<file path="config.mk">
export PLATFORM = asap7
export DESIGN_NAME = output_drain_controller_flat
export DESIGN_NICKNAME = d
export VERILOG_FILES = /design/src/rtl/output_drain_controller_if.sv /design/src/rtl/output_drain_controller.sv /design/src/flat_wrapper.sv
export SDC_FILE = /design/constraint.sdc
export NUM_CORES = 1
export LEC_CHECK = 0
export ABC_AREA = 1
export ABC_CLOCK_PERIOD_IN_PS = 220
export BUFFER_PORTS_ARGS = -buffer_cell BUFx2_ASAP7_75t_R
export CELL_PAD_IN_SITES_DETAIL_PLACEMENT = 0
export CELL_PAD_IN_SITES_GLOBAL_PLACEMENT = 1
export CORE_MARGIN = 2.5
export CORE_UTILIZATION = 45
export CORNER = BC
export CTS_CLUSTER_DIAMETER = 40
export DETAILED_ROUTE_END_ITERATION = 8
export PLACE_DENSITY_LB_ADDON = 0.1
export SKIP_LAST_GASP = 1
export SYNTH_ARGS = -nofsm -noshare
export SYNTH_HDL_FRONTEND = slang
export SYNTH_SLANG_ARGS = --single-unit
</file>
<file path="constraint.sdc">
# times in ps, capacitances in fF
create_clock -name clk -period 220 [get_ports clk]
set_input_delay 44 -clock clk [delete_from_list [all_inputs] [get_ports clk]]
set_output_delay 44 -clock clk [all_outputs]
set_load 1 [all_outputs]
</file>
<file path="src/rtl/output_drain_controller_if.sv">
// Output drain controller bus.
// Groups the job configuration, the tile handshake with the array, and the
// drive signals to the output address generator.
//   master : host / array side; drives start, cfg_*, tile_valid and
//            observes on, base_addr, num_cols, tile_ack, busy, done.
//   slave  : the drain controller itself (reverse directions).
interface output_drain_controller_if #(
  parameter int RAM_O_SIZE = 256,
  parameter int ARRAY_M    = 8,
  parameter int ARRAY_N    = 8,
  parameter int MAX_TILES  = 16,
  parameter int ADDR_WIDTH = $clog2(RAM_O_SIZE),
  parameter int TILE_W     = $clog2(MAX_TILES) + 1
);
  localparam int ROW_W = $clog2(ARRAY_N) + 1;
  localparam int COL_W = $clog2(ARRAY_M) + 1;

  logic                  start;
  logic [ADDR_WIDTH-1:0] cfg_base_addr;
  logic [ADDR_WIDTH-1:0] cfg_stride;
  logic [TILE_W-1:0]     cfg_num_tiles;
  logic [ROW_W-1:0]      cfg_num_rows;
  logic [COL_W-1:0]      cfg_num_cols;
  logic                  tile_valid;

  logic                  on;
  logic [ADDR_WIDTH-1:0] base_addr;
  logic [COL_W-1:0]      num_cols;
  logic                  tile_ack;
  logic                  busy;
  logic                  done;

  modport master (
    output start, cfg_base_addr, cfg_stride, cfg_num_tiles, cfg_num_rows,
           cfg_num_cols, tile_valid,
    input  on, base_addr, num_cols, tile_ack, busy, done
  );

  modport slave (
    input  start, cfg_base_addr, cfg_stride, cfg_num_tiles, cfg_num_rows,
           cfg_num_cols, tile_valid,
    output on, base_addr, num_cols, tile_ack, busy, done
  );
endinterface

</file>
<file path="src/rtl/output_drain_controller.sv">
// Output drain controller.
// Sequences the draining of finished array tiles into the output RAM: for
// each tile it waits for tile_valid, holds 'on' high for num_rows cycles to
// run the output address generator, inserts a one-cycle gap (tile_ack) that
// lets the generator's address counter return to zero, then advances the
// tile base address by the stride. After the last tile it pulses done.
//   clk   : rising-edge clock
//   reset : synchronous, active-low
//   bus   : output_drain_controller_if.slave (start/cfg_*/tile_valid in,
//           on/base_addr/num_cols/tile_ack/busy/done out)
module output_drain_controller #(
  parameter int RAM_O_SIZE = 256,
  parameter int ARRAY_M    = 8,
  parameter int ARRAY_N    = 8,
  parameter int MAX_TILES  = 16,
  parameter int ADDR_WIDTH = $clog2(RAM_O_SIZE),
  parameter int TILE_W     = $clog2(MAX_TILES) + 1
) (
  input logic                      clk,
  input logic                      reset,
  output_drain_controller_if.slave bus
);
  localparam int ROW_W = $clog2(ARRAY_N) + 1;
  localparam int COL_W = $clog2(ARRAY_M) + 1;

  typedef enum logic [2:0] {
    ST_IDLE,
    ST_WAIT,
    ST_DRAIN,
    ST_GAP,
    ST_FIN
  } state_t;

  state_t                state_q, state_d;
  logic [ADDR_WIDTH-1:0] base_q;
  logic [ADDR_WIDTH-1:0] stride_q;
  logic [TILE_W-1:0]     num_tiles_q;
  logic [ROW_W-1:0]      num_rows_q;
  logic [COL_W-1:0]      num_cols_q;
  logic [TILE_W-1:0]     tile_cnt_q;
  logic [ROW_W-1:0]      row_cnt_q;

  logic                  last_row;
  logic [TILE_W-1:0]     tile_next;
  logic                  cfg_empty;

  assign last_row  = (row_cnt_q == num_rows_q - ROW_W'(1));
  assign tile_next = tile_cnt_q + TILE_W'(1);
  // An empty job is decided from the live cfg values on the start edge,
  // which are exactly the values being latched.
  assign cfg_empty = (bus.cfg_num_tiles == '0) || (bus.cfg_num_rows == '0);

  // NOTE: every variable assigned in always_comb gets a default first so no
  // path leaves it unassigned, which would infer a latch.
  always_comb begin
    state_d = state_q;
    unique case (state_q)
      ST_IDLE:  if (bus.start) state_d = cfg_empty ? ST_FIN : ST_WAIT;
      ST_WAIT:  if (bus.tile_valid) state_d = ST_DRAIN;
      ST_DRAIN: if (last_row) state_d = ST_GAP;
      // The gap is never skipped: the generator only clears its address
      // counter while 'on' is low.
      ST_GAP:   state_d = (tile_next < num_tiles_q) ? ST_WAIT : ST_FIN;
      ST_FIN:   state_d = ST_IDLE;
      default:  state_d = ST_IDLE;
    endcase
  end

  // NOTE: sequential state uses non-blocking assignments so every register
  // samples pre-edge values, independent of statement order.
  always_ff @(posedge clk) begin
    if (!reset) begin
      state_q     <= ST_IDLE;
      base_q      <= '0;
      stride_q    <= '0;
      num_tiles_q <= '0;
      num_rows_q  <= '0;
      num_cols_q  <= '0;
      tile_cnt_q  <= '0;
      row_cnt_q   <= '0;
    end else begin
      state_q <= state_d;
      case (state_q)
        ST_IDLE: begin
          // Configuration is captured only here, so cfg_* and start are
          // don't-care for the rest of the job.
          if (bus.start) begin
            base_q      <= bus.cfg_base_addr;
            stride_q    <= bus.cfg_stride;
            num_tiles_q <= bus.cfg_num_tiles;
            num_rows_q  <= bus.cfg_num_rows;
            num_cols_q  <= bus.cfg_num_cols;
            tile_cnt_q  <= '0;
          end
        end
        ST_WAIT:  if (bus.tile_valid) row_cnt_q <= '0;
        ST_DRAIN: row_cnt_q <= row_cnt_q + ROW_W'(1);
        ST_GAP: begin
          // base_addr held through the gap because the generator's final
          // write of the tile lands there; it advances on the exit edge.
          base_q     <= base_q + stride_q;
          tile_cnt_q <= tile_next;
        end
        default: ;
      endcase
    end
  end

  assign bus.on        = (state_q == ST_DRAIN);
  assign bus.tile_ack  = (state_q == ST_GAP);
  assign bus.done      = (state_q == ST_FIN);
  assign bus.busy      = (state_q != ST_IDLE);
  assign bus.base_addr = base_q;
  assign bus.num_cols  = num_cols_q;
endmodule
</file>
<file path="src/flat_wrapper.sv">
// flat-port wrapper written by rule: the top's interface ports become plain ports
module output_drain_controller_flat 
#(
  parameter int RAM_O_SIZE = 256,
  parameter int ARRAY_M    = 8,
  parameter int ARRAY_N    = 8,
  parameter int MAX_TILES  = 16,
  parameter int ADDR_WIDTH = $clog2(RAM_O_SIZE),
  parameter int TILE_W     = $clog2(MAX_TILES) + 1
)
  (clk, reset, bus_start, bus_cfg_base_addr, bus_cfg_stride, bus_cfg_num_tiles, bus_cfg_num_rows, bus_cfg_num_cols, bus_tile_valid, bus_on, bus_base_addr, bus_num_cols, bus_tile_ack, bus_busy, bus_done);
  output_drain_controller_if #(.RAM_O_SIZE(RAM_O_SIZE), .ARRAY_M(ARRAY_M), .ARRAY_N(ARRAY_N), .MAX_TILES(MAX_TILES), .ADDR_WIDTH(ADDR_WIDTH), .TILE_W(TILE_W)) bus_i ();
  input logic clk;
  input logic reset;
  input wire logic [$bits(bus_i.start)-1:0] bus_start;
  input wire logic [$bits(bus_i.cfg_base_addr)-1:0] bus_cfg_base_addr;
  input wire logic [$bits(bus_i.cfg_stride)-1:0] bus_cfg_stride;
  input wire logic [$bits(bus_i.cfg_num_tiles)-1:0] bus_cfg_num_tiles;
  input wire logic [$bits(bus_i.cfg_num_rows)-1:0] bus_cfg_num_rows;
  input wire logic [$bits(bus_i.cfg_num_cols)-1:0] bus_cfg_num_cols;
  input wire logic [$bits(bus_i.tile_valid)-1:0] bus_tile_valid;
  output wire logic [$bits(bus_i.on)-1:0] bus_on;
  output wire logic [$bits(bus_i.base_addr)-1:0] bus_base_addr;
  output wire logic [$bits(bus_i.num_cols)-1:0] bus_num_cols;
  output wire logic [$bits(bus_i.tile_ack)-1:0] bus_tile_ack;
  output wire logic [$bits(bus_i.busy)-1:0] bus_busy;
  output wire logic [$bits(bus_i.done)-1:0] bus_done;
  assign bus_i.start = bus_start;
  assign bus_i.cfg_base_addr = bus_cfg_base_addr;
  assign bus_i.cfg_stride = bus_cfg_stride;
  assign bus_i.cfg_num_tiles = bus_cfg_num_tiles;
  assign bus_i.cfg_num_rows = bus_cfg_num_rows;
  assign bus_i.cfg_num_cols = bus_cfg_num_cols;
  assign bus_i.tile_valid = bus_tile_valid;
  assign bus_on = bus_i.on;
  assign bus_base_addr = bus_i.base_addr;
  assign bus_num_cols = bus_i.num_cols;
  assign bus_tile_ack = bus_i.tile_ack;
  assign bus_busy = bus_i.busy;
  assign bus_done = bus_i.done;
  output_drain_controller #(.RAM_O_SIZE(RAM_O_SIZE), .ARRAY_M(ARRAY_M), .ARRAY_N(ARRAY_N), .MAX_TILES(MAX_TILES), .ADDR_WIDTH(ADDR_WIDTH), .TILE_W(TILE_W)) u_core (.clk(clk), .reset(reset), .bus(bus_i));
endmodule
</file>
<file path="asap7_excerpts/config.mk">
# Excerpt of asap7/config.mk
# A value set with ?= is a default, which the design's own settings replace.
export DONT_USE_CELLS          = *x1p*_ASAP7* *xp*_ASAP7*
export DONT_USE_CELLS          += SDF* ICG*
export PLACE_DENSITY ?= 0.60
export MIN_ROUTING_LAYER       ?= M2
export MIN_CLK_ROUTING_LAYER   ?= M4
export MAX_ROUTING_LAYER       ?= M7
</file>
<file path="asap7_excerpts/tech.lef">
# Excerpt of asap7/lef/asap7_tech_1x_201209.lef
LAYER M2
  TYPE ROUTING ;
  DIRECTION HORIZONTAL ;
  WIDTH 0.018 ;
  PITCH 0.045 0.036 ;
END M2
LAYER M3
  TYPE ROUTING ;
  DIRECTION VERTICAL ;
  PITCH 0.036 ;
  WIDTH 0.018 ;
END M3
LAYER M4
  TYPE ROUTING ;
  DIRECTION HORIZONTAL ;
  PITCH 0.048 ;
  WIDTH 0.024 ;
END M4
LAYER M5
  TYPE ROUTING ;
  DIRECTION VERTICAL ;
  PITCH 0.048 ;
  WIDTH 0.024 ;
END M5
LAYER M6
  TYPE ROUTING ;
  DIRECTION HORIZONTAL ;
  PITCH 0.064 ;
  WIDTH 0.032 ;
END M6
LAYER M7
  TYPE ROUTING ;
  DIRECTION VERTICAL ;
  PITCH 0.064 ;
  WIDTH 0.032 ;
  TYPE ROUTING ;
  DIRECTION VERTICAL ;
END M7
# Excerpt of asap7/lef/asap7sc7p5t_28_R_1x_220121a.lef
SITE asap7sc7p5t
  CLASS CORE ;
  SIZE 0.054 BY 0.270 ;
END asap7sc7p5t
</file>
<file path="asap7_excerpts/setRC.tcl">
# Excerpt of asap7/setRC.tcl
# kohm/um and fF/um, for estimates until the routed wires are extracted.
set_layer_rc -layer M2 -resistance 4.62311E-02 -capacitance 1.84542E-01
set_layer_rc -layer M3 -resistance 3.63251E-02 -capacitance 1.53955E-01
set_layer_rc -layer M4 -resistance 2.03083E-02 -capacitance 1.89434E-01
set_layer_rc -layer M5 -resistance 1.93005E-02 -capacitance 1.71593E-01
set_layer_rc -layer M6 -resistance 1.18619E-02 -capacitance 1.76146E-01
set_layer_rc -layer M7 -resistance 1.25311E-02 -capacitance 1.47030E-01
set_wire_rc -signal -resistance 3.23151E-02 -capacitance 1.73323E-01
set_wire_rc -clock -resistance 5.13971E-02 -capacitance 1.44549E-01
</file>
<file path="asap7_excerpts/cells.lib">
/* Parts of the Liberty data used for synthesis and timing (excerpt, values as in the source).
   Cells: for some kinds of gate, the type with the most total area after synthesis of the first
   run. It also covers part of the worst setup path after layout of the first run. Some of that
   path's arcs have their delay table, in full. All files have the units and conditions of the
   first. Other cells, attributes and tables are omitted. */
/* asap7/lib/NLDM/asap7sc7p5t_AO_RVT_FF_nldm_211120.lib.gz */
library (asap7sc7p5t_AO_RVT_FF_nldm_211120) {
  delay_model : table_lookup;
  capacitive_load_unit (1,ff);
  leakage_power_unit : "1pW";
  time_unit : "1ps";
  voltage_unit : "1V";
  input_threshold_pct_fall : 50;
  input_threshold_pct_rise : 50;
  nom_temperature : 0;
  nom_voltage : 0.77;
  output_threshold_pct_fall : 50;
  output_threshold_pct_rise : 50;
  slew_lower_threshold_pct_fall : 10;
  slew_lower_threshold_pct_rise : 10;
  slew_upper_threshold_pct_fall : 90;
  slew_upper_threshold_pct_rise : 90;
  operating_conditions (PVT_0P77V_0C) {
    process : 1;
    temperature : 0;
    voltage : 0.77;
  }
  cell (AOI21x1_ASAP7_75t_R) {
    area : 0.11664;
    leakage_power () {
      value : 80.7926;
    }
    pin (Y) {
      direction : output;
      function : "(!A1 * !B) + (!A2 * !B)";
    }
    pin (A1) {
      direction : input;
      capacitance : 1.23979;
    }
    pin (A2) {
      direction : input;
      capacitance : 1.08977;
    }
    pin (B) {
      direction : input;
      capacitance : 1.24162;
    }
  }
}
/* asap7/lib/NLDM/asap7sc7p5t_INVBUF_RVT_FF_nldm_220122.lib.gz */
library (asap7sc7p5t_INVBUF_RVT_FF_nldm_211120) {
  lu_table_template (delay_template_7x7_x1) {
    variable_1 : input_net_transition;
    variable_2 : total_output_net_capacitance;
  }
  cell (BUFx6f_ASAP7_75t_R) {
    area : 0.1458;
    pin (Y) {
      direction : output;
      function : "A";
      timing () {
        related_pin : "A";
        timing_sense : positive_unate;
        timing_type : combinational;
        cell_rise (delay_template_7x7_x1) {
          index_1 ("5, 10, 20, 40, 80, 160, 320");
          index_2 ("2.88, 5.76, 11.52, 23.04, 46.08, 92.16, 184.32");
          values ( \
            "11.1796, 12.8783, 15.8158, 21.211, 31.6714, 52.4367, 93.878", \
            "12.7552, 14.4453, 17.3573, 22.7503, 33.1754, 54.0266, 95.4381", \
            "15.2904, 17.0001, 19.9247, 25.3504, 35.7968, 56.5456, 97.9057", \
            "18.7636, 20.5212, 23.5191, 28.9429, 39.4394, 60.216, 101.649", \
            "23.2679, 25.1298, 28.2278, 33.6601, 44.03, 64.9119, 106.453", \
            "28.7549, 30.8306, 34.1025, 39.6278, 50.11, 70.8639, 112.367", \
            "34.8474, 37.2272, 40.9109, 46.8083, 57.3144, 77.7961, 119.399" \
          );
        }
      }
    }
    pin (A) {
      direction : input;
      capacitance : 1.33316;
    }
  }
}
/* asap7/lib/NLDM/asap7sc7p5t_OA_RVT_FF_nldm_211120.lib.gz */
library (asap7sc7p5t_OA_RVT_FF_nldm_211120) {
  cell (OA21x2_ASAP7_75t_R) {
    area : 0.10206;
    leakage_power () {
      value : 118.393;
    }
    pin (Y) {
      direction : output;
      function : "(A1 * B) + (A2 * B)";
    }
    pin (A1) {
      direction : input;
      capacitance : 0.618357;
    }
    pin (A2) {
      direction : input;
      capacitance : 0.64849;
    }
    pin (B) {
      direction : input;
      capacitance : 0.636321;
    }
  }
}
/* asap7/lib/NLDM/asap7sc7p5t_SIMPLE_RVT_FF_nldm_211120.lib.gz */
library (asap7sc7p5t_SIMPLE_RVT_FF_nldm_250407) {
  lu_table_template (delay_template_7x7) {
    variable_1 : input_net_transition;
    variable_2 : total_output_net_capacitance;
  }
  cell (AND3x2_ASAP7_75t_R) {
    area : 0.10206;
    pin (Y) {
      direction : output;
      function : "(A * B * C)";
      timing () {
        related_pin : "B";
        timing_sense : positive_unate;
        timing_type : combinational;
        cell_rise (delay_template_7x7) {
          index_1 ("5, 10, 20, 40, 80, 160, 320");
          index_2 ("1.44, 2.88, 5.76, 11.52, 23.04, 46.08, 92.16");
          values ( \
            "20.4906, 23.4198, 28.2793, 36.7015, 52.3298, 82.8674, 143.717", \
            "21.4611, 24.3906, 29.2467, 37.6778, 53.3062, 83.8467, 144.698", \
            "23.4622, 26.3911, 31.2366, 39.6655, 55.2989, 85.8438, 146.693", \
            "26.777, 29.763, 34.7034, 43.2075, 58.8996, 89.448, 150.303", \
            "31.6612, 34.7174, 39.7207, 48.2856, 64.1209, 94.7624, 155.596", \
            "38.5383, 41.7518, 46.8922, 55.5478, 71.4005, 102.075, 163.157", \
            "47.9841, 51.5355, 57.0358, 66.0082, 81.9538, 112.668, 173.651" \
          );
        }
      }
    }
    pin (A) {
      direction : input;
      capacitance : 0.654126;
    }
    pin (B) {
      direction : input;
      capacitance : 0.612335;
    }
    pin (C) {
      direction : input;
      capacitance : 0.645518;
    }
  }
  cell (NAND2x1_ASAP7_75t_R) {
    area : 0.08748;
    cell_leakage_power : 73.0228;
    leakage_power () {
      value : 73.0228;
    }
    pin (Y) {
      direction : output;
      function : "(!A) + (!B)";
    }
    pin (A) {
      direction : input;
      capacitance : 1.07898;
    }
    pin (B) {
      direction : input;
      capacitance : 1.08055;
    }
  }
  cell (NOR2x1_ASAP7_75t_R) {
    area : 0.08748;
    cell_leakage_power : 45.8729;
    leakage_power () {
      value : 45.8729;
    }
    pin (Y) {
      direction : output;
      function : "(!A * !B)";
    }
    pin (A) {
      direction : input;
      capacitance : 1.08944;
    }
    pin (B) {
      direction : input;
      capacitance : 1.10419;
    }
  }
}
/* asap7/lib/NLDM/asap7sc7p5t_SEQ_RVT_FF_nldm_220123.lib */
library (asap7sc7p5t_SEQ_RVT_FF_nldm_220123) {
  lu_table_template (delay_template_7x7) {
    variable_1 : input_net_transition;
    variable_2 : total_output_net_capacitance;
  }
  cell (DFFHQNx1_ASAP7_75t_R) {
    area : 0.2916;
    leakage_power () {
      value : 150.698;
    }
    pin (QN) {
      direction : output;
      function : "IQN";
      timing () {
        related_pin : "CLK";
        timing_sense : non_unate;
        timing_type : rising_edge;
        cell_fall (delay_template_7x7) {
          index_1 ("5, 10, 20, 40, 80, 160, 320");
          index_2 ("0.72, 1.44, 2.88, 5.76, 11.52, 23.04, 46.08");
          values ( \
            "32.221, 35.789, 41.5655, 50.4255, 65.2031, 92.4605, 145.878", \
            "33.746, 37.3171, 43.095, 51.954, 66.7169, 93.9906, 147.409", \
            "36.461, 40.0331, 45.8049, 54.6668, 69.46, 96.7046, 150.123", \
            "40.3932, 43.9543, 49.7248, 58.5865, 73.3693, 100.627, 154.045", \
            "45.564, 49.1282, 54.8955, 63.7651, 78.5317, 105.809, 159.231", \
            "52.3004, 55.8437, 61.6145, 70.4879, 85.2735, 112.537, 165.966", \
            "60.604, 64.1543, 69.9242, 78.7897, 93.5819, 120.861, 174.31" \
          );
        }
      }
    }
    pin (CLK) {
      direction : input;
      capacitance : 0.52201;
    }
    pin (D) {
      direction : input;
      capacitance : 0.62135;
    }
    ff (IQN,IQNN) {
      clocked_on : "CLK";
      next_state : "!D";
    }
  }
}
</file>
== After elaboration in Yosys (flattened, before gate mapping) ==
Index checks and enable logic that the tools add are counted.

* Register bits: 41
* Bits of input ports: 33
* Output and inout port bits: 16
* Word-level logic and storage cells: 44

* Add/subtract/negate cells: 4
* Order comparisons: 1
* Equal/unequal tests: 8
* Mux-type cells: 12
* Reductions and logical operators: 11

{| class="wikitable"
|+ Operator list
! cell !! count
|-
| $pmux W8 S2 || 1
|-
| $mux W3 || 5
|-
| $pmux W3 S4 || 1
|-
| $pmux W5 S2 || 1
|-
| $add A8 B8 Y8 || 1
|-
| $mux W8 || 1
|-
| $pmux W4 S2 || 1
|-
| $eq A3 B2 Y1 const B || 2
|-
| $reduce_and A2 Y1 || 3
|-
| $add A5 B1 Y5 const B || 1
|-
| $logic_not A5 Y1 || 1
|-
| $lt A5 B5 Y1 || 1
|-
| $mux W5 || 1
|-
| $add A4 B1 Y4 const B || 1
|-
| $eq A4 B4 Y1 || 1
|-
| $logic_not A4 Y1 || 1
|-
| $mux W4 || 1
|-
| $ne A2 B2 Y1 const B || 2
|-
| $reduce_bool A2 Y1 || 2
|-
| $sub A4 B1 Y4 const B || 1
|-
| $eq A3 B1 Y1 const B || 1
|-
| $eq A3 B3 Y1 const B || 1
|-
| $logic_not A3 Y1 || 1
|-
| $reduce_and A3 Y1 || 1
|-
| other kinds (3) || 3
|}

== Longest topological paths before layout ==
Gate-level depths: netlist of the first run.

* Depth in word-level cells: 5
* Mapped depth: 11
* Mapped depth without buffers: 11

== Least setup slack after synthesis of the first run ==
No wires, ideal clock.

* Kind: reg2reg
* Start point: register u_core.stride_q[0]
* End point: register u_core.base_q[5], in the netlist u_core.bus.base_addr[5]
* Library setup time: 13.6 ps
* Arrival time: 191.4 ps
* Required time: 206.4 ps
* Setup slack: 15.0 ps
* Stages on the path, launching flop included: 11
* Buffers on the path: 0
* Period minus slack after synthesis: 205.0 ps
* Cells stage by stage: DFFHQNx1 NOR2x1 FAx1 INVx1 FAx1 INVx1 NAND2x1 AOI21x1 XNOR2x2 OAI21x1 AOI21x1

* Cells in the longest elaborated chain, start to end: 2

{| class="wikitable"
|+ RTL lines
! what !! line !! source
|-
| start: declaration || output_drain_controller.sv:36 || <nowiki>logic [ADDR_WIDTH-1:0] stride_q;</nowiki>
|-
| start signal: assignment || output_drain_controller.sv:89 || <nowiki>stride_q <= bus.cfg_stride;</nowiki>
|-
| $add A8 B8 Y8 || output_drain_controller.sv:101 || <nowiki>base_q <= base_q + stride_q;</nowiki>
|-
| $pmux W8 S2 || output_drain_controller.sv:83 || <nowiki>case (state_q)</nowiki>
|-
| end signal: assignment || output_drain_controller.sv:88 || <nowiki>base_q <= bus.cfg_base_addr;</nowiki>
|-
| end signal: assignment || output_drain_controller.sv:101 ||
|-
| end: declaration || output_drain_controller.sv:35 || <nowiki>logic [ADDR_WIDTH-1:0] base_q;</nowiki>
|}

No other way between the ends.
A chain may end at the register's enable or synchronous reset.

== Final worst setup path of the first run ==
* Start point: register u_core.state_q[1]
* End point: output bus_tile_ack

* Cells in the longest elaborated chain, start to end: 1

{| class="wikitable"
|+ RTL lines
! what !! line !! source
|-
| start: declaration || output_drain_controller.sv:34 || <nowiki>state_t state_q, state_d;</nowiki>
|-
| start signal: assignment || output_drain_controller.sv:82 || <nowiki>state_q <= state_d;</nowiki>
|-
| $eq A3 B2 Y1 || output_drain_controller.sv:110 || <nowiki>assign bus.tile_ack = (state_q == ST_GAP);</nowiki>
|-
| end: declaration || flat_wrapper.sv:25 || <nowiki>output wire logic [$bits(bus_i.tile_ack)-1:0] bus_tile_ack;</nowiki>
|}

No other way between the ends.

== Cells and area after synthesis of the first run, for the excerpt's cell types ==
{| class="wikitable"
|+ Instances and area
! library cell !! count !! total area (µm²)
|-
| DFFHQNx1 || 41 || 11.956
|-
| OA21x2 || 28 || 2.858
|-
| NAND2x1 || 26 || 2.274
|-
| AOI21x1 || 19 || 2.216
|-
| NOR2x1 || 21 || 1.837
|-
| AND3x2 || 2 || 0.204
|-
| BUFx6f || 1 || 0.146
|-
| types not in the excerpt (29) || 166 || 16.534
|-
| all cells || 304 || 38.025
|}

== Cell delays on the worst setup path of the routed design of the first run ==
With extracted wires. A load is pins plus wire; the timer also models wire resistance, so a delay can differ from the table's value at that load.

* Kind: reg2out
* Launch clock arrival: 40.1 ps

{| class="wikitable"
|+ Arc by arc
! library cell !! arc !! transitions !! input wire delay (ps) !! slew at the input (ps) !! output load (fF) !! cell delay (ps) !! arrival at the output (ps)
|-
| DFFHQNx1 || CLK to QN || rise to fall || 0.0 || 30.2 || 3.48 || 49.5 || 89.6
|-
| INVx2 || A to Y || fall to rise || 0.3 || 28.4 || 2.91 || 12.8 || 102.7
|-
| AND3x2 || B to Y || rise to rise || 0.1 || 15.6 || 3.17 || 25.8 || 128.6
|-
| BUFx6f || A to Y || rise to rise || 0.3 || 16.1 || 13.76 || 19.2 || 148.1
|-
| BUFx2 || A to Y || rise to rise || 1.0 || 18.7 || 1.21 || 16.3 || 165.5
|}

* Arrival time: 165.6 ps
* Required time: 176.0 ps
* Setup slack: 10.4 ps

==> results of run 1 <==
## cell type report
class                   instances  area (um2)  share of cell area
well taps                      66        1.92              0.0437
flip-flops and latches         41        12.0               0.271
repair buffers                 59        4.58               0.104
clock buffers                   7       0.714              0.0162
clock inverters                 1       0.102             0.00231
inverters                      47        2.17              0.0493
multi-input cells             203        22.6               0.514
## worst paths after layout
path	slack [ps]	end	depth (start not counted)	start
worst max-delay path	10	bus_tile_ack	4	u_core.state_q[1]$_SDFFE_PN0P_
worst min-delay path	20	u_core.stride_q[3]$_SDFFE_PN0P_	2	bus_cfg_stride[3]
worst max register to register	11	u_core.bus.base_addr[5]$_SDFFE_PN0P_	10	u_core.bus.base_addr[1]$_SDFFE_PN0P_
worst min register to register	47	u_core.bus.num_cols[2]$_SDFFE_PN0P_	2	u_core.bus.num_cols[2]$_SDFFE_PN0P_
## logic make-up (layout without fill, tap and decap cells)
family | count (synthesis) | in the layout | share of synthesized area
compound gates | 93 | 93 | 0.271
simple gates | 90 | 90 | 0.238
buf+inv | 60 | 114 | 0.0901
flops | 41 | 41 | 0.314
xor+xnor | 16 | 16 | 0.0679
fa+ha+maj | 4 | 4 | 0.0176
## flip-flops by register name, summed over array words and instances, names as in the netlist
register	flops
u_core.bus.base_addr	8
u_core.bus.num_cols	4
u_core.num_rows_q	4
u_core.num_tiles_q	5
u_core.row_cnt_q	4
u_core.state_q	3
u_core.stride_q	8
u_core.tile_cnt_q	5
## power by group through the flow
stage	clock network [uW]	registers (uW)	logic [uW]
final	180	469	706
after global routing	191	474	745
after CTS	184	469	710
after detailed placement	0	484	698
after global placement	0	484	695
after floorplan	0	476	617
## stage by stage
step	power, uW	utilization
3_5_place_dp	1180	0.527
2_1_floorplan	1090	-
5_1_grt	1410	0.542
4_1_cts	1360	0.539
3_3_place_gp	1180	0.527
6_report	1360	0.542
## metal layers
layer / vias up / share of wire
M1: 1092 / -
M3: 91 / 0.43
M5: 0 / 0.050
M6: 0 / 0
M4: 33 / 0.10
M7: - / 0
M2: 1360 / 0.42
## worst reg2reg max path, stage delays in order (launching register included)
cell and delay (ps):
DFFHQNx1 46, INVx1 14, FAx1 22, INVx1 17, FAx1 19, INVx1 13
NAND2x1 13, AOI21x1 13, XNOR2x2 24, OAI21x1 8, AOI21x1 9
## what timing repair did
| action | in CTS | in global routing |
|---|---|---|
| resized for setup | 0 | 2 |
| setup endpoints to repair | 2 | 2 |
| pin swaps | 0 | 1 |
| setup buffers | 2 | 2 |
## cell usage in the layout, fill, tap and decap left out, types with 6 or more instances in the layout
master / netlist / final
XOR2x2: 10 / 10
OA211x2: 11 / 11
BUFx2: 8 / 53
AND2x2: 9 / 9
DFFHQNx1: 41 / 41
INVx1: 40 / 40
BUFx3: 3 / 9
OA21x2: 28 / 28
AO21x1: 11 / 11
NOR2x1: 21 / 21
INVx2: 6 / 6
NAND2x1: 26 / 26
AOI21x1: 19 / 19
AND3x1: 9 / 9
OAI21x1: 16 / 16
==> impl_metrics.toml, run 1 <==
[finish]
diodes = 0
drive_above_1_share = 0.436
fin_nets = 392
fin_cells = 424
area_delta_synth_final_pct = 15.9
n_fill_cell = 458
design_area_um2 = 44.1

[synthesis]
ys_ff_latch = 41
synth_commonest_cells = "DFFHQNx1 (41), INVx1 (40), OA21x2 (28), NAND2x1 (26), NOR2x1 (21)"
synth_area_per_cell_um2 = 0.125
async_reset_ff_frac = 0
synth_ff_type = "DFFHQNx1"
synth_top_area_share = 0.314
yosysMostFrequentCell = "DFFHQNx1"
syn_nets = 339
ys_seq_area_frac = 0.314
synth_top_cell_by_area = "DFFHQNx1"
yosys_warnings = 1
synthesis.area_um2 = 38.0
synthTopCellsByArea = "DFFHQNx1 (31%), OA21x2 (7.5%), NAND2x1 (6.0%)"
synthCells = 304
synth_cell_type_count = 36

[critical_path]
path_class = "flip-flop to primary output"
cp_cell_sequence = "INVx2 -> AND3x2 -> BUFx6f -> BUFx2"
worstPathRequired_ps = 176
worst-path-max-fanout = 13
start_kind = "flip-flop"
critPathSlowestCell = "DFFHQNx1"
path_delay_family = "flip-flops"
cp_num_buf_inv = 3
cp-end-kind = "primary output"
arrival_ps = 166
crit_path_max_incr_delay_ps = 50

[floorplanning]
dieArea_um2 = 201
io_pins = 49
die_w_um = 14.2
start_util = 0.468
die_h_um = 14.2
core-area_um2 = 81.3
rows = 33

[timing]
fmaxAchievable_mhz = 4770
tightest_slew_ps = 67.7
holdWs_ps = 20.1
period_needed_ps = 210
finClkSkew_ps = 3.79
max_slew_margin = 0.788
fin_tns_setup_ps = 0
worst_slack_ps = 10.4
setup_viol = 0
fin_crit_sh = 0.953
drv_slew = 0
hold_viol = 0

[power_and_ir_drop]
p_leak_uw = 0.0282
switchingPower_uw = 529
pwr-share-comb = 0.521
seqPwrFrac = 0.346
clkPwrFrac = 0.133
switching_share = 0.390
irDropWorstVdd_uv = 6140
powerDensity_nw_per_um2 = 30700
p_int_uw = 827

[clocking]
cts_tree = "built"
clk_pin_slew_ps = 32
numCtsBuffers = 5
cts_hold_buf = 0
root_buffer = "BUFx2"
htreeDepth = 2
cts.sinks = 41
clk_latency_ps = 42
cts_buffer_depth = 2

[drt]
vias = 2576
drtIter0Drc = 39
drc = 0
wl_m2_um = 322
dr_wl_m4_um = 78
routedWlPerCell_um = 1.83
antenna_left = 0
wl_m3_um = 332
dr.pass1.iters = 2
wl_um = 774
viasPerCell = 6.08

[grt]
grt_first_pass_wirelength_mm = 1.23
gr-usage-m2 = 0.108
grt_busiest_layer = "M2"
overflow = 0
grt_util_m4 = 0.0284
use_m3 = 0.0836
first_global_vias = 2471
grtUsageTotal = 0.0480
grt_max_degree = 22

[placement]
dp_slack_ps = 8.39
dpl_cell_area_um2 = 42.9
port-buffer-count = 48
dp_hpwl_um = 621
place_congestion = 0.538
dp.cells = 412

[worst_hold_path]
hold_path.class = "input port to flip-flop"

[outcome]
status = "finished clean"

[flow_run]
maxCapViolations = 0
(Power assumes the default switching activity.)
==> run 2, diff against run 1 <==
--- a/config.mk
+++ b/config.mk
@@ -7,7 +7,7 @@
 export LEC_CHECK = 0
 export ABC_AREA = 1
 export ABC_CLOCK_PERIOD_IN_PS = 220
-export BUFFER_PORTS_ARGS = -buffer_cell BUFx2_ASAP7_75t_R
+export BUFFER_PORTS_ARGS = -buffer_cell BUFx4_ASAP7_75t_R
 export CELL_PAD_IN_SITES_DETAIL_PLACEMENT = 0
 export CELL_PAD_IN_SITES_GLOBAL_PLACEMENT = 1
 export CORE_MARGIN = 2.5
==> impl_metrics.toml, run 2 (synthesis gave the netlist of run 1 again) <==
[worst_hold_path]
hold_path.class = "input port to flip-flop"
worstHoldStart = "bus_cfg_num_rows[2]"
min_to = "u_core.num_rows_q[2]$_SDFFE_PN0P_"
min_path_cells = 2

[clocking]
root_buffer = "BUFx2"
numCtsBuffers = 5
clk_latency_ps = 42
cts_buffer_depth = 2
clk_pin_slew_ps = 32
cts.sinks = 41
cts_hold_buf = 0
cts_tree = "built"
htreeDepth = 2

[timing]
rsz0062_at_grt = "true"
drv_slew = 0
fmaxAchievable_mhz = 4690
max_slew_margin = 0.770
setup_viol = 0
period_needed_ps = 213
finClkSkew_ps = 5.37
hold_viol = 0
tightest_slew_ps = 73.7
fin_crit_sh = 0.969
holdWs_ps = 26.0

[outcome]
status = "finished clean"

[floorplanning]
rows = 33
io_pins = 49
die_w_um = 14.2
dieArea_um2 = 201
die_h_um = 14.2
start_util = 0.468
core-area_um2 = 81.3

[grt]
first_global_vias = 2475
grt_max_degree = 37
overflow = 0
grtUsageTotal = 0.0468
grt_first_pass_wirelength_mm = 1.21

[drt]
wl_um = 760
vias = 2647
dr.pass1.iters = 2
antenna_left = 0
viasPerCell = 6.26
routedWlPerCell_um = 1.80
drc = 0
drtIter0Drc = 49

[critical_path]
path_class = "flip-flop to primary output"
cp_cell_sequence = "BUFx3 -> AND3x1 -> BUFx4"
rrSetupSlack_ps = 7
r2r-start = "u_core.bus.base_addr[0]$_SDFFE_PN0P_"
crit_path_max_incr_delay_ps = 46
r2r_cells = 10
start_kind = "flip-flop"
cp-end-kind = "primary output"
worstPathRequired_ps = 176
timing.rr.end = "u_core.bus.base_addr[5]$_SDFFE_PN0P_"
critPathSlowestCell = "DFFHQNx1"
arrival_ps = 169
worst-path-max-fanout = 7

[power_and_ir_drop]
finalPower_uw = 1460
p_leak_uw = 0.0301
irDropWorstVdd_uv = 6310
powerDensity_nw_per_um2 = 31800

[finish]
area_delta_synth_final_pct = 20.5
final_common_cell = "BUFx4"
fin_nets = 391
layout_common_cells = "BUFx4 (48), DFFHQNx1 (41), INVx1 (40)"
fin_cells = 423
diodes = 0
drive_above_1_share = 0.434

[flow_run]
maxCapViolations = 0

[placement]
dp.cells = 411
dp_hpwl_um = 598
port-buffer-count = 48
place_congestion = 0.534
-- run 2: per-layer routing --
metal  routed length (um)  part of all wire  vias up  global-route usage
M1                      -                 -     1089                   -
M2                    315              0.41     1410               0.103
M3                    327              0.43      113              0.0825
M4                     87              0.11       35              0.0302
M5                     31             0.041        0              0.0140
M6                      0                 0        0                   0
M7                      0                 0        -                   0
-- run 2: through the flow --
step,TNS [ps],utilization,setup slack (ps),cell area [um2]
2_1_floorplan,0,-,15.0,38.0
3_5_place_dp,0,0.543,11.4,44.2
6_report,0,0.564,6.83,45.8
4_1_cts,0,0.561,0.939,45.6
3_3_place_gp,0,0.543,14.0,44.2
5_1_grt,-2.26,0.564,-2.26,45.8
-- run 2: final cells by class --
cell class                      instances  area (um2)
Fill cell                             478        35.5
Multi-Input combinational cell        203        22.6
Timing Repair Buffer                   58        5.86
Sequential cell                        41        12.0
Inverter                               47        2.17
Clock buffer                            8        1.27
Tap cell                               66        1.92
-- run 2: worst max path at each step --
| stage | slack [ps] | start | to |
|---|---|---|---|
| 2_1_floorplan | 15 | u_core.stride_q[0]$_SDFFE_PN0P_ | u_core.bus.base_addr[5]$_SDFFE_PN0P_ |
| 3_3_place_gp | 14 | u_core.bus.base_addr[1]$_SDFFE_PN0P_ | u_core.bus.base_addr[5]$_SDFFE_PN0P_ |
| 5_1_grt | -2 | u_core.bus.base_addr[0]$_SDFFE_PN0P_ | u_core.bus.base_addr[5]$_SDFFE_PN0P_ |
| 6_report | 7 | u_core.state_q[0]$_SDFFE_PN0P_ | bus_on |
| 3_5_place_dp | 11 | u_core.bus.base_addr[1]$_SDFFE_PN0P_ | u_core.bus.base_addr[5]$_SDFFE_PN0P_ |
| 4_1_cts | 0.9 | u_core.state_q[1]$_SDFFE_PN0P_ | bus_tile_ack |
-- run 2: critical path, delay by kind of cell (launching register included) --
kind | cells | cell delay [ps]
flops | 1 | 46
buf+inv | 2 | 45
simple gates | 1 | 35
-- run 2: power by group --
part	switching [uW]	total, uW	internal, uW	leakage, uW
clock network	101	254	153	0.00113
logic	360	736	376	0.0224
registers	62.2	467	405	0.00666
-- run 2: timing repair --
| action | CTS | global route |
|---|---|---|
| setup buffers | 2 | 2 |
| resized for setup | 0 | 1 |
| setup endpoints to repair | 1 | 2 |
==> run 3, diff against run 2 <==
--- a/config.mk
+++ b/config.mk
@@ -8,14 +8,12 @@
 export ABC_AREA = 1
 export ABC_CLOCK_PERIOD_IN_PS = 220
 export BUFFER_PORTS_ARGS = -buffer_cell BUFx4_ASAP7_75t_R
-export CELL_PAD_IN_SITES_DETAIL_PLACEMENT = 0
-export CELL_PAD_IN_SITES_GLOBAL_PLACEMENT = 1
 export CORE_MARGIN = 2.5
-export CORE_UTILIZATION = 45
+export CORE_UTILIZATION = 50
 export CORNER = BC
 export CTS_CLUSTER_DIAMETER = 40
 export DETAILED_ROUTE_END_ITERATION = 8
-export PLACE_DENSITY_LB_ADDON = 0.1
+export PLACE_DENSITY = 0.73
 export SKIP_LAST_GASP = 1
 export SYNTH_ARGS = -nofsm -noshare
 export SYNTH_HDL_FRONTEND = slang
==> impl_metrics.toml, run 3 (synthesis gave the netlist of run 1 again) <==
[clocking]
cts.sinks = 41
clk_latency_ps = 41
htreeDepth = 2
numCtsBuffers = 5
cts_tree = "built"
cts_buffer_depth = 2
root_buffer = "BUFx2"
cts_hold_buf = 0
clk_pin_slew_ps = 30

[outcome]
status = "finished clean"

[placement]
port-buffer-count = 48
dp.cells = 405
dp_hpwl_um = 601
dpl_cell_area_um2 = 43.8
place_congestion = 0.550

[timing]
setup_viol = 0
fmaxAchievable_mhz = 4670
tightest_slew_ps = 66.8
drv_slew = 0
max_slew_margin = 0.791
hold_viol = 0
fin_crit_sh = 0.974
period_needed_ps = 214
fin_tns_setup_ps = 0
rsz0062_at_grt = "true"
finClkSkew_ps = 3.96

[worst_hold_path]
worstHoldStart = "bus_cfg_stride[3]"
hold_path.class = "input port to flip-flop"
min_path_cells = 2
min_to = "u_core.stride_q[3]$_SDFFE_PN0P_"

[power_and_ir_drop]
powerDensity_nw_per_um2 = 30500
p_leak_uw = 0.0295
irDropWorstVdd_uv = 6000
finalPower_uw = 1370

[drt]
viasPerCell = 6.38
dr.pass1.iters = 4
drtIter0Drc = 42
routedWlPerCell_um = 1.83
wl_um = 763
drc = 0
vias = 2667
antenna_left = 0

[critical_path]
worstPathRequired_ps = 176
path_class = "flip-flop to primary output"
start_kind = "flip-flop"
r2r_cells = 10
cp-end-kind = "primary output"
worst-path-max-fanout = 13
r2r-start = "u_core.bus.base_addr[0]$_SDFFE_PN0P_"
rrSetupSlack_ps = 7
arrival_ps = 170
cp-startpoint = "u_core.state_q[1]$_SDFFE_PN0P_"
timing.rr.end = "u_core.bus.base_addr[5]$_SDFFE_PN0P_"

[grt]
grt_busiest_layer = "M2"
use_m3 = 0.0885
grt_max_degree = 37
overflow = 0
grt_util_m4 = 0.0305
gr-usage-m2 = 0.105
grt_first_pass_wirelength_mm = 1.22
grtUsageTotal = 0.0493
first_global_vias = 2532

[floorplanning]
core-area_um2 = 72.3
rows = 31
die_w_um = 13.7
io_pins = 49
die_h_um = 13.7
dieArea_um2 = 188
start_util = 0.526

[finish]
fin_cells = 418
fin_util = 0.624
n_fill_cell = 413
fin_nets = 390
drive_above_1_share = 0.433
design_area_um2 = 45.1
diodes = 0
layout_common_cells = "BUFx4 (48), DFFHQNx1 (41), INVx1 (40)"
area_delta_synth_final_pct = 18.6
final_common_cell = "BUFx4"

[flow_run]
maxCapViolations = 0
run 3: changes by cell type in the layout (fill, tap and decap cells not counted), sizes merged:
cell,previous run,this run
BUF,66,65
run 3: critical path: stages (launching register included):
cell	delay, ps
DFFHQNx1	44
INVx2	11
AND3x2	25
BUFx3	25
BUFx4	24
run 3: metrics by stage:
step	worst slack (ps)	hold slack, ps
2_1_floorplan	15.0	47.3
3_3_place_gp	11.3	46.2
3_5_place_dp	4.07	46.4
4_1_cts	1.70	25.3
5_1_grt	-1.87	23.3
6_report	5.71	25.8
run 3: worst max-delay path by stage:
stage	endpoint	slack, ps	depth (start not counted)
final	bus_tile_ack	6	4
after global routing	u_core.bus.base_addr[5]$_SDFFE_PN0P_	-2	10
after CTS	u_core.bus.base_addr[5]$_SDFFE_PN0P_	2	10
after detailed placement	u_core.bus.base_addr[5]$_SDFFE_PN0P_	4	10
after global placement	u_core.bus.base_addr[5]$_SDFFE_PN0P_	11	10
after floorplan	u_core.bus.base_addr[5]$_SDFFE_PN0P_	15	10
run 3: routing by layer:
metal / vias up / part of all wire / routed length [um]
M3: 136 / 0.44 / 338
M6: 0 / 0 / 0
M7: - / 0 / 0
M1: 1088 / - / -
M5: 0 / 0.045 / 34
M2: 1409 / 0.39 / 296
M4: 34 / 0.12 / 93
run 3: repair_timing:
item,CTS,global route
gates resized for setup,0,0
setup buffers,3,2
setup endpoints to repair,2,2
pin swaps,0,1
gates cloned,0,0
run 3: final cells by class:
type	instances	area, um2	area share
clock buffers	8	0.831	0.0184
inverters	47	2.17	0.0482
multi-input cells	203	22.6	0.502
flip-flops and latches	41	12.0	0.265
well taps	62	1.81	0.0401
repair buffers	57	5.69	0.126
run 3: report_power, final:
group | internal [uW] | total [uW] | switching, uW
Combinational | 368 | 728 | 360
Sequential | 405 | 467 | 62.6
Clock | 83.3 | 178 | 95.2
Total | 856 | 1370 | 518
